<file path="src/rtl/fetch_pkg.sv">
// Shared definitions for the fetch stage:
// state encoding, default widths and the entry bundle.
package fetch_pkg;

  localparam int FQ_PC_W    = 8;
  localparam int FQ_INSTR_W = 16;

  localparam logic [1:0] ST_FETCH    = 2'd0;
  localparam logic [1:0] ST_THROTTLE = 2'd1;
  localparam logic [1:0] ST_REDIRECT = 2'd2;

  typedef struct packed {
    logic [FQ_PC_W-1:0]    pc;
    logic [FQ_INSTR_W-1:0] instr;
  } fetch_entry_t;

endpackage

</file>
<file path="src/rtl/fetch_queue_fifo.sv">
// Prefetch FIFO: first-word visible head,
// flush beats push and pop, sync reset.
module fetch_fifo #(
  parameter  int W     = 24,
  parameter  int DEPTH = 4,
  localparam int AW    = $clog2(DEPTH),
  localparam int CW    = $clog2(DEPTH) + 1
) (
  input  logic          clk,
  input  logic          rst,
  input  logic          flush_i,
  input  logic          push_i,
  input  logic [W-1:0]  din_i,
  input  logic          pop_i,
  output logic [W-1:0]  head_o,
  output logic [CW-1:0] count_o
);

  logic [W-1:0]  mem_q [DEPTH];
  logic [AW-1:0] wr_q, wr_d;
  logic [AW-1:0] rd_q, rd_d;
  logic [CW-1:0] cnt_q, cnt_d;
  logic          do_push;
  logic          do_pop;

  // Next pointers and occupancy; flush empties.
  always_comb begin
    do_push = push_i && !flush_i;
    do_pop  = pop_i && (cnt_q != '0) && !flush_i;
    wr_d    = wr_q + AW'(do_push);
    rd_d    = rd_q + AW'(do_pop);
    cnt_d   = cnt_q + CW'(do_push) - CW'(do_pop);
    if (flush_i) begin
      wr_d  = '0;
      rd_d  = '0;
      cnt_d = '0;
    end
  end

  // Pointer and count registers.
  always_ff @(posedge clk) begin
    if (rst) begin
      wr_q  <= '0;
      rd_q  <= '0;
      cnt_q <= '0;
    end else begin
      wr_q  <= wr_d;
      rd_q  <= rd_d;
      cnt_q <= cnt_d;
    end
  end

  // Storage array; contents need no reset.
  always_ff @(posedge clk) begin
    if (do_push) begin
      mem_q[wr_q] <= din_i;
    end
  end

  assign head_o  = (cnt_q != '0) ? mem_q[rd_q] : '0;
  assign count_o = cnt_q;

endmodule

</file>
<file path="src/rtl/fetch_queue.sv">
// Fetch stage: owns the PC, drives the ROM,
// buffers tagged instructions for decode.
module fetch_queue
  import fetch_pkg::*;
#(
  parameter  int          PC_W     = FQ_PC_W,
  parameter  int          INSTR_W  = FQ_INSTR_W,
  parameter  int          DEPTH    = 4,
  parameter  int unsigned RESET_PC = 0,
  localparam int          CNT_W    = $clog2(DEPTH) + 1
) (
  input  logic               clk,
  input  logic               rst,
  output logic [PC_W-1:0]    rom_addr,
  output logic               rom_req,
  input  logic [INSTR_W-1:0] rom_data,
  output logic [INSTR_W-1:0] instr,
  output logic [PC_W-1:0]    instr_pc,
  output logic               instr_valid,
  input  logic               instr_ready,
  input  logic               br_taken,
  input  logic [PC_W-1:0]    br_pc,
  input  logic [PC_W-1:0]    br_offset,
  output logic [CNT_W-1:0]   fifo_count
);

  localparam int EW = PC_W + INSTR_W;
  localparam logic [CNT_W:0] DEPTH_L =
    (CNT_W+1)'(DEPTH);

  logic [PC_W-1:0]  fetch_pc_q, fetch_pc_d;
  logic [PC_W-1:0]  req_pc_q, req_pc_d;
  logic             inflight_q;
  logic             discard_q;
  logic [1:0]       state_q, state_d;
  logic             push;
  logic             pop;
  logic [EW-1:0]    head;
  logic [CNT_W-1:0] cnt;
  logic [CNT_W:0]   occ_q;
  logic [CNT_W:0]   occ_d;

  assign occ_q = {1'b0, cnt}
               + (CNT_W+1)'(inflight_q);

  assign rom_req  = !rst && !br_taken
                 && (occ_q < DEPTH_L);
  assign rom_addr = fetch_pc_q;

  assign instr_valid = (cnt != '0);
  assign pop  = instr_valid && instr_ready;
  assign push = inflight_q && !discard_q
             && (state_q != ST_REDIRECT);

  // Next PC, request tag and predicted occupancy.
  always_comb begin
    fetch_pc_d = fetch_pc_q;
    req_pc_d   = req_pc_q;
    occ_d      = occ_q;
    if (br_taken) begin
      fetch_pc_d = br_pc + br_offset;
      occ_d      = '0;
    end else begin
      occ_d = {1'b0, cnt}
            + (CNT_W+1)'(push)
            - (CNT_W+1)'(pop)
            + (CNT_W+1)'(rom_req);
      if (rom_req) begin
        fetch_pc_d = fetch_pc_q + 1'b1;
        req_pc_d   = fetch_pc_q;
      end
    end
  end

  // FSM: redirect wins, else throttle when full.
  always_comb begin
    state_d = ST_FETCH;
    unique case (1'b1)
      br_taken:
        state_d = ST_REDIRECT;
      (!br_taken && occ_d >= DEPTH_L):
        state_d = ST_THROTTLE;
      default:
        state_d = ST_FETCH;
    endcase
  end

  // Fetch-side registers.
  always_ff @(posedge clk) begin
    if (rst) begin
      fetch_pc_q <= PC_W'(RESET_PC);
      req_pc_q   <= '0;
      inflight_q <= 1'b0;
      discard_q  <= 1'b0;
      state_q    <= ST_FETCH;
    end else begin
      fetch_pc_q <= fetch_pc_d;
      req_pc_q   <= req_pc_d;
      inflight_q <= rom_req;
      discard_q  <= br_taken;
      state_q    <= state_d;
    end
  end

  fetch_fifo #(
    .W     (EW),
    .DEPTH (DEPTH)
  ) u_fifo (
    .clk     (clk),
    .rst     (rst),
    .flush_i (br_taken),
    .push_i  (push),
    .din_i   ({req_pc_q, rom_data}),
    .pop_i   (pop),
    .head_o  (head),
    .count_o (cnt)
  );

  assign instr_pc   = head[EW-1:INSTR_W];
  assign instr      = head[INSTR_W-1:0];
  assign fifo_count = cnt;

endmodule
</file>
<file path="config.mk">
export PLATFORM = asap7
export DESIGN_NAME = fetch_queue
export DESIGN_NICKNAME = d
export VERILOG_FILES = /design/src/rtl/fetch_pkg.sv /design/src/rtl/fetch_queue_fifo.sv /design/src/rtl/fetch_queue.sv
export SDC_FILE = /design/constraint.sdc
export NUM_CORES = 1
export LEC_CHECK = 0
export ABC_AREA = 1
export ABC_CLOCK_PERIOD_IN_PS = 660
export BUFFER_PORTS_ARGS = -buffer_cell BUFx2_ASAP7_75t_R
export CAP_MARGIN = 10
export CORE_ASPECT_RATIO = 0.8
export CORE_MARGIN = 2
export CORE_UTILIZATION = 64
export CORNER = WC
export DETAILED_ROUTE_END_ITERATION = 7
export GPL_ROUTABILITY_DRIVEN = 0
export GPL_TIMING_DRIVEN = 0
export PLACE_DENSITY = 0.87
export REMOVE_ABC_BUFFERS = 1
export SETUP_SLACK_MARGIN = 5.0
export SYNTH_ARGS = -nofsm -noshare
export SYNTH_HDL_FRONTEND = slang
export SYNTH_SLANG_ARGS = --single-unit
</file>
<file path="constraint.sdc">
# times in ps, capacitances in fF
create_clock -name clk -period 660 [get_ports clk]
set_input_delay 66 -clock clk [delete_from_list [all_inputs] [get_ports clk]]
set_output_delay 66 -clock clk [all_outputs]
set_load 1 [all_outputs]
</file>
==> metrics.md, run 1 <==
| Metric | Value |
|---|---|
| Antenna viol nets, final | 0 |
| Estimated wirelength of the detail-placed design | 1.18 mm |
| Outcome | finished clean |
| Io pins | 73 |
| Area fraction of the dominant cell type after synthesis | 40.3% |
| Part of the Yosys area used for sequential elements | 40.3% |
| DRC Markers | 0 |
| Number of buffers created by CTS | 17 |
| Final standard cell area without fillers | 101 um2 |
| Total of warnings raised by yosys | 1 |
| Post-route worst setup slack | 26.3 ps |
| Clock latency of the later-clocked register in the worst-skew pair | 123 ps |
| Total number of H-tree levels | 4 |
| Cell area after technology mapping | 89.1 um2 |
| Pin slew with the least headroom to its limit | 135 ps |
| Share of final-layout standard cells stronger than drive strength 1 | 34.0% |
| First-pass detailed-route iteration total | 3 |
| Most frequently used cell type in the post-synthesis netlist | AO21x1_ASAP7_75t_R |
| FFs w/ async S/R, synth | 0% |
| Flop and latch count out of synthesis | 123 |
| Internal Pwr Total | 0.000350 W |
| Number of buffers inserted by post-CTS setup repair | 0 |
| Clock period minus worst slack | 634 ps |
| Final worst clock skew | 8.91 ps |
| Number of different library cells in the post-synthesis netlist | 31 |
| Number of DRC markers after the initial detailed-route iteration | 125 |
| Vias | 6001 |
| Die footprint | 250 um2 |
| Clock root buffer | BUFx4_ASAP7_75t_R |
| Synth-to-Final Area Change | 13.4% |
| Worst min-delay path category | input port to flip-flop |
| Detail-routed via count per cell | 7.11 |
| Fin nets | 795 |
| CTS tree | built |
| Arrival time reported for the critical path endpoint | 568 ps |
| Proportion of power drawn by flip-flops and latches | 45.3% |
| Data required time of the worst path | 594 ps |
| Combinational cell fraction of total power | 15.8% |
| Total wire length after detailed routing | 1.64 mm |
| Diodes inserted | 0 |
| Endpoint class of the critical path | output pin |
| Area of the placeable core | 135 um2 |
| RSZ-0062 raised after global routing | no |
| Maximum buffer depth of the clock tree | 2 |
| Vias in the first global route | 5789 |
| Chip Height | 14.6 um |
| Power density cells | 4530 nW/um2 |
| Kind of start point of the critical path | flip-flop |
| Register clock-pin slew on the reported worst setup and hold paths | 20 ps |
| NetSw | 0.000107 W |
| Switching portion of total power | 23.3% |
| Setup TNS | 0 ps |
| Post-place instance area | 94.8 um2 |
| Class of the most critical setup path | flip-flop to output pin |
| Starting Density | 66.2% |
| Pin count of the biggest net entering global routing | 25 |
| Top area cells in the synthesized netlist | DFFHQNx1_ASAP7_75t_R, AO21x1_ASAP7_75t_R, NOR2x1_ASAP7_75t_R, AO21x2_ASAP7_75t_R, AOI21x1_ASAP7_75t_R |
| Number of hold violations in the final report | 0 |
| GRT Overall Usage | 8.18% |
| Leakage | 1380 nW |
| Sink Count | 123 |
| Worst vdd rail ir drop | 2.41 mV |
| Fin. max-slew vios | 0 |
| Avg Synthesized Cell Area | 0.132 um2 |
| Headroom to the max-slew limit | 57.9% |
| Mean routed wirelength per cell | 1.95 um |
| Prevailing post-synth register cell | DFFHQNx1_ASAP7_75t_R |
| Max Cap Viol | 0 |
| Setup Viol. Count Final | 0 |
| Overall die width | 17.2 um |
| Worst slack at placement | 149 ps |
| Port Buffers | 72 |
| First-pass GRT wire length | 2.74 mm |
| Overflow after GRT | 0 |
| Top cell type by total area after synthesis | DFFHQNx1_ASAP7_75t_R |
| Clock Power Share | 38.9% |
| Largest driver fanout on the critical path | 24 |
| Maximum operating frequency | 1580 MHz |
| Row count | 38 |
| Synthesized instance count | 674 |
| Commonest cells in the synthesized netlist | AO21x1_ASAP7_75t_R, DFFHQNx1_ASAP7_75t_R, NOR2x1_ASAP7_75t_R, AO21x2_ASAP7_75t_R, INVx1_ASAP7_75t_R |
| Period utilization | 96.0% |
| Worst slack on hold paths | 7.51 ps |
[worst paths after layout]
check	cells past startpoint	slack, ps	start	endpoint
worst max-delay path	8	26	u_fifo.rd_q[0]	instr[8]
worst min-delay path	3	8	rom_data[13]	u_fifo.mem_q[3][13]
worst max register to register	8	158	u_fifo.count_o[2]	u_fifo.count_o[1]
worst min register to register	1	101	rom_addr[3]	rom_addr[3]
[repair_timing]
action | in CTS | in global routing
resized for setup | 0 | 0
endpoints found under the hold margin | 68 | 0
hold buffers | 17 | 0
[flip-flops by register name, indices dropped and copies added, names as in the netlist]
| signal | flops |
|---|---|
| req_pc_q | 8 |
| u_fifo.mem_q | 96 |
| rom_addr | 8 |
| u_fifo.rd_q | 2 |
| inflight_q | 1 |
| discard_q | 1 |
| u_fifo.wr_q | 2 |
| u_fifo.count_o | 3 |
| state_q | 2 |
[metrics by stage]
| stage | util, % | total power (W) | cells |
|---|---|---|---|
| 2_1_floorplan | - | 0.000270 | 630 |
| 3_3_place_gp | 67.6 | 0.000281 | 778 |
| 3_5_place_dp | 70.4 | 0.000283 | 796 |
| 4_1_cts | 75.0 | 0.000459 | 844 |
| 5_1_grt | 75.0 | 0.000470 | 844 |
| 6_report | 75.0 | 0.000458 | 844 |
[metal layers]
layer	up-vias	GRT usage, %	routed length (um)
M2	3206	17.9	618
M5	0	1.82	45
M3	340	16.8	823
M6	0	0	0
M1	2399	-	-
M7	-	0	0
M4	56	3.09	156
[logic make-up (layout without fill, tap and decap cells)]
family / after synthesis / count (layout) / share of synthesized area [%]
AOI/OAI and AO/OA: 279 / 279 / 30.9
xor gates and xnor gates: 12 / 12 / 2.16
adders and majority gates: 3 / 3 / 0.687
buffers and inverters: 90 / 184 / 8.58
DFF: 123 / 123 / 40.3
and+or+nand+nor: 167 / 167 / 17.5
[critical path: stages (launching register included)]
cell                  delay (ps)
DFFHQNx2_ASAP7_75t_R         122
BUFx12_ASAP7_75t_R            64
INVx2_ASAP7_75t_R             53
BUFx6f_ASAP7_75t_R            54
BUFx12f_ASAP7_75t_R           37
AO21x1_ASAP7_75t_R            31
AO21x1_ASAP7_75t_R            26
AOI21x1_ASAP7_75t_R           15
BUFx2_ASAP7_75t_R             31
[area by class of cell]
class / count / area (um2)
inverters: 46 / 2.08
fillers: 585 / 33.6
well taps: 76 / 2.22
repair buffers: 107 / 10.3
flip-flops and latches: 123 / 35.9
clock buffers: 27 / 4.67
clock inverters: 4 / 0.292
multi-input cells: 461 / 45.6
[cell usage in the layout (no fill, tap or decap), types with 3 or more instances in the layout]
cell type             instances
NOR2x1_ASAP7_75t_R          116
AND3x1_ASAP7_75t_R            3
XOR2x2_ASAP7_75t_R           11
DFFHQNx1_ASAP7_75t_R        121
INVx3_ASAP7_75t_R             4
BUFx10_ASAP7_75t_R           19
BUFx4f_ASAP7_75t_R            7
BUFx6f_ASAP7_75t_R            7
OR3x1_ASAP7_75t_R             3
OA21x2_ASAP7_75t_R           17
AO21x1_ASAP7_75t_R          140
INVx2_ASAP7_75t_R             5
BUFx12f_ASAP7_75t_R           8
OAI21x1_ASAP7_75t_R           6
NOR2x2_ASAP7_75t_R            6
AND2x2_ASAP7_75t_R            6
FAx1_ASAP7_75t_R              3
AOI21x1_ASAP7_75t_R          40
AO21x2_ASAP7_75t_R           69
INVx1_ASAP7_75t_R            41
NAND3x1_ASAP7_75t_R           3
NAND2x2_ASAP7_75t_R           3
BUFx2_ASAP7_75t_R            90
NAND2x1_ASAP7_75t_R          24
[power by group through the flow]
stage | sequential, W | clock (W) | combinational, W
after floorplan | 0.000212 | 0 | 0.0000579
after global placement | 0.000212 | 0 | 0.0000684
after detailed placement | 0.000213 | 0 | 0.0000706
after CTS | 0.000207 | 0.000179 | 0.0000725
after global routing | 0.000208 | 0.000186 | 0.0000760
final | 0.000207 | 0.000178 | 0.0000724
No activity file was read; power rests on OpenSTA's default activity.
==> run 2, diff against run 1 <==
- ABC_AREA: 1 -> 0
==> run 2 against run 1 <==
Against the previous run:
- cell count increased by 0.95%
- clock skew decreased by 0.92 ps
- worst hold slack improved by 2.3 ps
- combinational power decreased by 7.3%
- largest cell class unchanged
- sequential power increased by 2%
- setup slack improved by 5.6 ps
- wire length increased by 6.0%
- power decreased by 2.2%
- fmax increased by 0.90%
- non-clock buffer count unchanged
- die area decreased by 0.38%
==> metrics.md, run 2 <==
| Metric | Value |
|---|---|
| Vias | 6202 |
| Final worst clock skew | 7.99 ps |
| Detail-routed via count per cell | 7.28 |
| CTS tree | built |
| Top area cells in the synthesized netlist | DFFHQNx1_ASAP7_75t_R, OA211x2_ASAP7_75t_R, AO21x1_ASAP7_75t_R, AND2x2_ASAP7_75t_R, NAND2x1_ASAP7_75t_R |
| Leakage | 1400 nW |
| Die footprint | 249 um2 |
| Endpoint class of the critical path | output pin |
| Post-route total power | 0.000448 W |
| Worst min-delay path category | input port to flip-flop |
| Commonest cells after routing, fill and taps aside | DFFHQNx1_ASAP7_75t_R, BUFx2_ASAP7_75t_R, INVx1_ASAP7_75t_R, AO21x1_ASAP7_75t_R, AND2x2_ASAP7_75t_R |
| Most frequently used cell type in the post-synthesis netlist | DFFHQNx1_ASAP7_75t_R |
| Share of final-layout standard cells stronger than drive strength 1 | 43.8% |
| Internal Pwr Total | 0.000345 W |
| Starting Density | 66.1% |
| Arrival time reported for the critical path endpoint | 562 ps |
| Headroom to the max-slew limit | 5.96% |
| Power density cells | 4440 nW/um2 |
| GRT Overall Usage | 8.39% |
| Overflow after GRT | 0 |
| RSZ-0062 raised after global routing | no |
| Number of buffers created by CTS | 17 |
| Top cell type by total area after synthesis | DFFHQNx1_ASAP7_75t_R |
| First-pass GRT wire length | 2.78 mm |
| Total wire length after detailed routing | 1.74 mm |
| Synthesized instance count | 697 |
| Most common cell after layout, fill and taps aside | DFFHQNx1_ASAP7_75t_R |
| Io pins | 73 |
| Overall die width | 17.2 um |
| Cell area after technology mapping | 88.6 um2 |
| DRC Markers | 0 |
| Max FFs per register | 96 |
| Area fraction of the dominant cell type after synthesis | 40.5% |
| Max Cap Viol | 0 |
| Total of warnings raised by yosys | 1 |
| Synth-to-Final Area Change | 13.8% |
| Pin count of the biggest net entering global routing | 33 |
| Flop and latch count out of synthesis | 123 |
| Switching portion of total power | 22.7% |
| Area of the placeable core | 134 um2 |
| Row count | 38 |
| Sink Count | 123 |
| Maximum buffer depth of the clock tree | 2 |
| Vias in the first global route | 5896 |
| Prevailing post-synth register cell | DFFHQNx1_ASAP7_75t_R |
| Parity-gate share of the synthesized area counting xor and xnor cells | 3.09% |
| Chip Height | 14.5 um |
| Proportion of power drawn by flip-flops and latches | 47.3% |
| Combinational cell fraction of total power | 15.0% |
| Total number of H-tree levels | 4 |
| Register containing the most flip-flops in the final layout | u_fifo.mem_q |
| Worst vdd rail ir drop | 2.01 mV |
| Fin nets | 807 |
| Antenna viol nets, final | 0 |
| FFs w/ async S/R, synth | 0% |
| Register-to-register path setup slack | 62 ps |
| Number of buffers inserted by post-CTS setup repair | 0 |
| Part of the Yosys area used for sequential elements | 40.5% |
| First-pass detailed-route iteration total | 4 |
| Count of non-filler cells in the finished layout | 852 |
| Largest driver fanout on the critical path | 32 |
| Termination of the worst setup path | instr[11] |
| Reg-to-reg critical path startpoint | u_fifo.count_o[2] |
| Diodes inserted | 0 |
| Port Buffers | 72 |
| Clock root buffer | BUFx4_ASAP7_75t_R |
| Clock latency of the later-clocked register in the worst-skew pair | 122 ps |
| Class of the most critical setup path | flip-flop to output pin |
| Mean routed wirelength per cell | 2.04 um |
| Estimated wirelength of the detail-placed design | 1.23 mm |
| Pin slew with the least headroom to its limit | 301 ps |
| Kind of start point of the critical path | flip-flop |
| Fin. max-slew vios | 0 |
| Period utilization | 95.2% |
| Register clock-pin slew on the reported worst setup and hold paths | 20 ps |
| Number of different library cells in the post-synthesis netlist | 35 |
| R2R Path End | u_fifo.count_o[2] |
| Clock period minus worst slack | 628 ps |
| Number of hold violations in the final report | 0 |
| Reg2reg path depth | 8 |
| Data required time of the worst path | 594 ps |
| Placed cell count | 808 |
| Main combinational cell family by area after synthesis | compound AO/OA/AOI/OAI gates |
| Worst setup path startpoint | u_fifo.rd_q[1] |
| Avg Synthesized Cell Area | 0.127 um2 |
| Number of DRC markers after the initial detailed-route iteration | 122 |
| Setup Viol. Count Final | 0 |
| Maximum operating frequency | 1590 MHz |
| Outcome | finished clean |
| Synthesized-area fraction occupied by ao, oa, aoi and oai cells | 26.0% |
| NetSw | 0.000102 W |
| Adder-cell share of the synthesized area | 1.28% |
| Clock Power Share | 37.7% |
| Commonest cells in the synthesized netlist | DFFHQNx1_ASAP7_75t_R, INVx1_ASAP7_75t_R, AO21x1_ASAP7_75t_R, AND2x2_ASAP7_75t_R, NAND2x1_ASAP7_75t_R |
| Simple logic cell fraction of the synthesized area | 20.4% |
==> run 2: changes by cell type in the layout (fill, tap and decap cells not counted), moves of 11 or more <==
cell / before / now
NOR2x1_ASAP7_75t_R: 116 / 35
AO21x2_ASAP7_75t_R: 69 / 0
NAND2x1_ASAP7_75t_R: 24 / 69
OA211x2_ASAP7_75t_R: 2 / 59
OA21x2_ASAP7_75t_R: 17 / 43
XNOR2x2_ASAP7_75t_R: 1 / 12
AND2x2_ASAP7_75t_R: 6 / 70
INVx1_ASAP7_75t_R: 41 / 75
AO21x1_ASAP7_75t_R: 140 / 72
AOI21x1_ASAP7_75t_R: 40 / 27
==> run 2: logic make-up after synthesis <==
| group | count (synthesis) |
|---|---|
| xor+xnor | 17 |
| buf+inv | 132 |
| flops | 123 |
| fa+ha+maj | 7 |
| compound gates | 216 |
| simple gates | 202 |
==> run 2: metrics by stage <==
stage / setup WS (ps) / cell area [um2] / TNS (ps) / util (%) / hold slack (ps)
2_1_floorplan: -115 / 84.3 / -2813 / - / 59.0
3_3_place_gp: -246 / 91.7 / -6013 / 68.4 / 80.6
3_5_place_dp: 26.0 / 94.9 / 0 / 70.8 / 81.5
4_1_cts: 5.71 / 101 / 0 / 75.1 / 7.24
5_1_grt: 15.5 / 101 / 0 / 75.2 / 4.74
6_report: 31.9 / 101 / 0 / 75.2 / 9.78
==> run 2: power groups by stage <==
stage          clock network [W]   logic, W  registers (W)
2_1_floorplan                  0  0.0000529       0.000215
3_3_place_gp                   0  0.0000635       0.000216
3_5_place_dp                   0  0.0000652       0.000217
4_1_cts                 0.000169  0.0000671       0.000212
5_1_grt                 0.000176  0.0000704       0.000213
6_report                0.000169  0.0000671       0.000212
==> run 2: final cells by class <==
type | count | area [um2]
Timing Repair Buffer | 107 | 9.64
Fill cell | 607 | 33.2
Clock buffer | 26 | 4.46
Inverter | 77 | 3.40
Clock inverter | 1 | 0.0729
Sequential cell | 123 | 35.9
Tap cell | 76 | 2.22
Multi-Input combinational cell | 442 | 45.1
==> run 2: routing by layer <==
metal / wire (um) / global-route usage [%] / vias up / part of all wire, %
M5: 61 / 2.33 / 0 / 3.5
M1: - / - / 2433 / -
M4: 191 / 3.23 / 70 / 11
M6: 0 / 0 / 0 / 0
M7: 0 / 0 / - / 0
M2: 604 / 17.7 / 3310 / 35
M3: 884 / 17.4 / 389 / 51
==> run 2: worst max-delay path: stages (launching register included) <==
cell and delay (ps):
DFFHQNx3_ASAP7_75t_R 151, BUFx16f_ASAP7_75t_R 61, BUFx16f_ASAP7_75t_R 41, BUFx16f_ASAP7_75t_R 44, NAND2x1_ASAP7_75t_R 25, OA211x2_ASAP7_75t_R 41
OA21x2_ASAP7_75t_R 33, BUFx2_ASAP7_75t_R 27
==> run 2: worst min path at each step <==
stage / from / end / slack (ps) / depth (start not counted)
floorplan: rst / req_pc_q[0] / 59 / 1
global placement: u_fifo.mem_q[0][17] / u_fifo.mem_q[0][17] / 81 / 1
detailed placement: u_fifo.mem_q[1][21] / u_fifo.mem_q[1][21] / 81 / 1
CTS: rom_data[14] / u_fifo.mem_q[3][14] / 7 / 3
global route: rom_data[1] / u_fifo.mem_q[3][1] / 5 / 3
finish: rst / req_pc_q[0] / 10 / 3
==> run 2: what timing repair did <==
action                                  4_1_cts  5_1_grt
endpoints found under the setup margin       24        1
hold buffers                                 17        0
resized for setup                             2        1
hold endpoints to repair                     49        0
==> run 3, diff against run 2 <==
- CORE_UTILIZATION: 64 -> 55
- PLACE_DENSITY: 0.87 -> 0.77
==> run 3 against run 2 <==
Against the previous run:
- final area rose by 0.54%
- combinational power fell by 0.6%
- sequential cell count unchanged
- die area rose by 12%
- cell count increased by 1.4%
- sequential power barely moved
- setup slack better by 14 ps
- fmax up 2.4%
- via count shrank 0.35%
- power rose by 0.61%
- critical path type unchanged
- critical endpoint is now instr_pc[7]
- largest power group unchanged
==> metrics.md, run 3 (synthesis results as in run 2) <==
| Metric | Value |
|---|---|
| NetSw | 0.000102 W |
| Class of the most critical setup path | flip-flop to output pin |
| Setup TNS | 0 ps |
| Count of non-filler cells in the finished layout | 864 |
| Global-route M3 utilization | 15.5% |
| Fin. max-slew vios | 0 |
| Placed cell count | 815 |
| Antenna viol nets, final | 0 |
| Total wire length after detailed routing | 1.72 mm |
| RSZ-0062 raised after global routing | no |
| Number of hold violations in the final report | 0 |
| Power density cells | 4440 nW/um2 |
| Total number of H-tree levels | 4 |
| First-pass detailed-route iteration total | 3 |
| Vias | 6180 |
| Period utilization | 93.0% |
| Max FFs per register | 96 |
| Final worst clock skew | 8.42 ps |
| Leakage | 1410 nW |
| Vias in the first global route | 5876 |
| Internal Pwr Total | 0.000347 W |
| Post-route total power | 0.000451 W |
| Die footprint | 279 um2 |
| Synth-to-Final Area Change | 14.4% |
| Arrival time reported for the critical path endpoint | 548 ps |
| Fin nets | 810 |
| Overall die width | 18.2 um |
| Outcome | finished clean |
| Worst slack at placement | 13.0 ps |
| Proportion of power drawn by flip-flops and latches | 47.0% |
| Pin count of the biggest net entering global routing | 32 |
| GR Layer Usage M4 | 2.81% |
| Commonest cells after routing, fill and taps aside | DFFHQNx1_ASAP7_75t_R, BUFx2_ASAP7_75t_R, INVx1_ASAP7_75t_R, AO21x1_ASAP7_75t_R, AND2x2_ASAP7_75t_R |
| Detail-routed via count per cell | 7.15 |
| Number of buffers created by CTS | 17 |
| Sink Count | 123 |
| Starting Density | 56.8% |
| Most common cell after layout, fill and taps aside | DFFHQNx1_ASAP7_75t_R |
| Diodes inserted | 0 |
| Setup Viol. Count Final | 0 |
| Area of the placeable core | 156 um2 |
| Switching portion of total power | 22.6% |
| Mean routed wirelength per cell | 1.99 um |
| Kind of start point of the critical path | flip-flop |
| Port Buffers | 72 |
| Combinational cell fraction of total power | 14.8% |
| Number of DRC markers after the initial detailed-route iteration | 174 |
| Register containing the most flip-flops in the final layout | u_fifo.mem_q |
| M2 wire length | 646 um |
| CTS tree | built |
| DRC Markers | 0 |
| Fraction of M2 tracks used by global routing | 16.4% |
| Routed wire length on M4 | 154 um |
| Worst vdd rail ir drop | 2.22 mV |
| Row count | 41 |
| Overflow after GRT | 0 |
| Pin slew with the least headroom to its limit | 295 ps |
| Clock Power Share | 38.2% |
| Post-route worst setup slack | 46.4 ps |
| GRT Overall Usage | 7.63% |
| Most used routing layer in global routing | M2 |
| Clock period minus worst slack | 614 ps |
| Final core area utilization | 65.0% |
| Estimated wirelength of the detail-placed design | 1.21 mm |
| Endpoint class of the critical path | output pin |
| Maximum operating frequency | 1630 MHz |
| Worst min-delay path category | input port to flip-flop |
| Io pins | 73 |
| Data required time of the worst path | 594 ps |
| Largest driver fanout on the critical path | 26 |
| First-pass GRT wire length | 2.76 mm |
| Clock latency of the later-clocked register in the worst-skew pair | 124 ps |
| Maximum buffer depth of the clock tree | 2 |
| Register clock-pin slew on the reported worst setup and hold paths | 21 ps |
| Max Cap Viol | 0 |
| Chip Height | 15.4 um |
| Share of final-layout standard cells stronger than drive strength 1 | 44.2% |
| Headroom to the max-slew limit | 7.82% |
| Clock root buffer | BUFx4_ASAP7_75t_R |
| Amount of wire on M3 after detailed routing | 845 um |
[run 3: timing repair]
item	CTS	global route
setup buffers	1	1
endpoints found under the hold margin	49	0
hold buffers	17	0
endpoints found under the setup margin	25	5
resized for setup	3	0
[run 3: area by class of cell]
cell class	instances	area (um2)
timing repair buffer	110	9.83
multi-input combinational	442	45.1
clock buffer	30	4.71
tap	82	2.39
fill	785	54.6
sequential	123	35.9
inverter	77	3.40
[run 3: critical path: stages (launching register included)]
cell and delay [ps]:
DFFHQNx2_ASAP7_75t_R 154, INVx2_ASAP7_75t_R 100, OA211x2_ASAP7_75t_R 94, OA21x2_ASAP7_75t_R 41, BUFx2_ASAP7_75t_R 31
[run 3: per-layer routing]
layer	vias up	part of all wire (%)
M7	-	0
M6	0	0
M5	0	4.2
M4	72	9.0
M3	350	49
M2	3315	38
M1	2443	-
[run 3: power by group through the flow]
stage | clock [W] | sequential [W] | combinational, W
after global routing | 0.000180 | 0.000212 | 0.0000703
final | 0.000172 | 0.000212 | 0.0000667
after floorplan | 0 | 0.000215 | 0.0000529
after detailed placement | 0 | 0.000217 | 0.0000652
after global placement | 0 | 0.000216 | 0.0000637
after CTS | 0.000173 | 0.000212 | 0.0000669
[run 3: final timing paths]
kind	startpoint	end	slack, ps	cells past startpoint
setup / recovery	u_fifo.rd_q[0]	instr_pc[7]	46	4
hold / removal	rom_data[12]	u_fifo.mem_q[3][12]	8	3
setup reg to reg	u_fifo.count_o[1]	u_fifo.count_o[2]	87	9
hold reg to reg	u_fifo.mem_q[1][17]	u_fifo.mem_q[1][17]	81	1
[run 3: through the flow]
step,area (um2),hold WS [ps]
global route,101,1.53
floorplan,84.3,59.0
finish,101,8.07
global placement,91.9,80.7
detailed placement,95.0,81.4
CTS,101,5.62
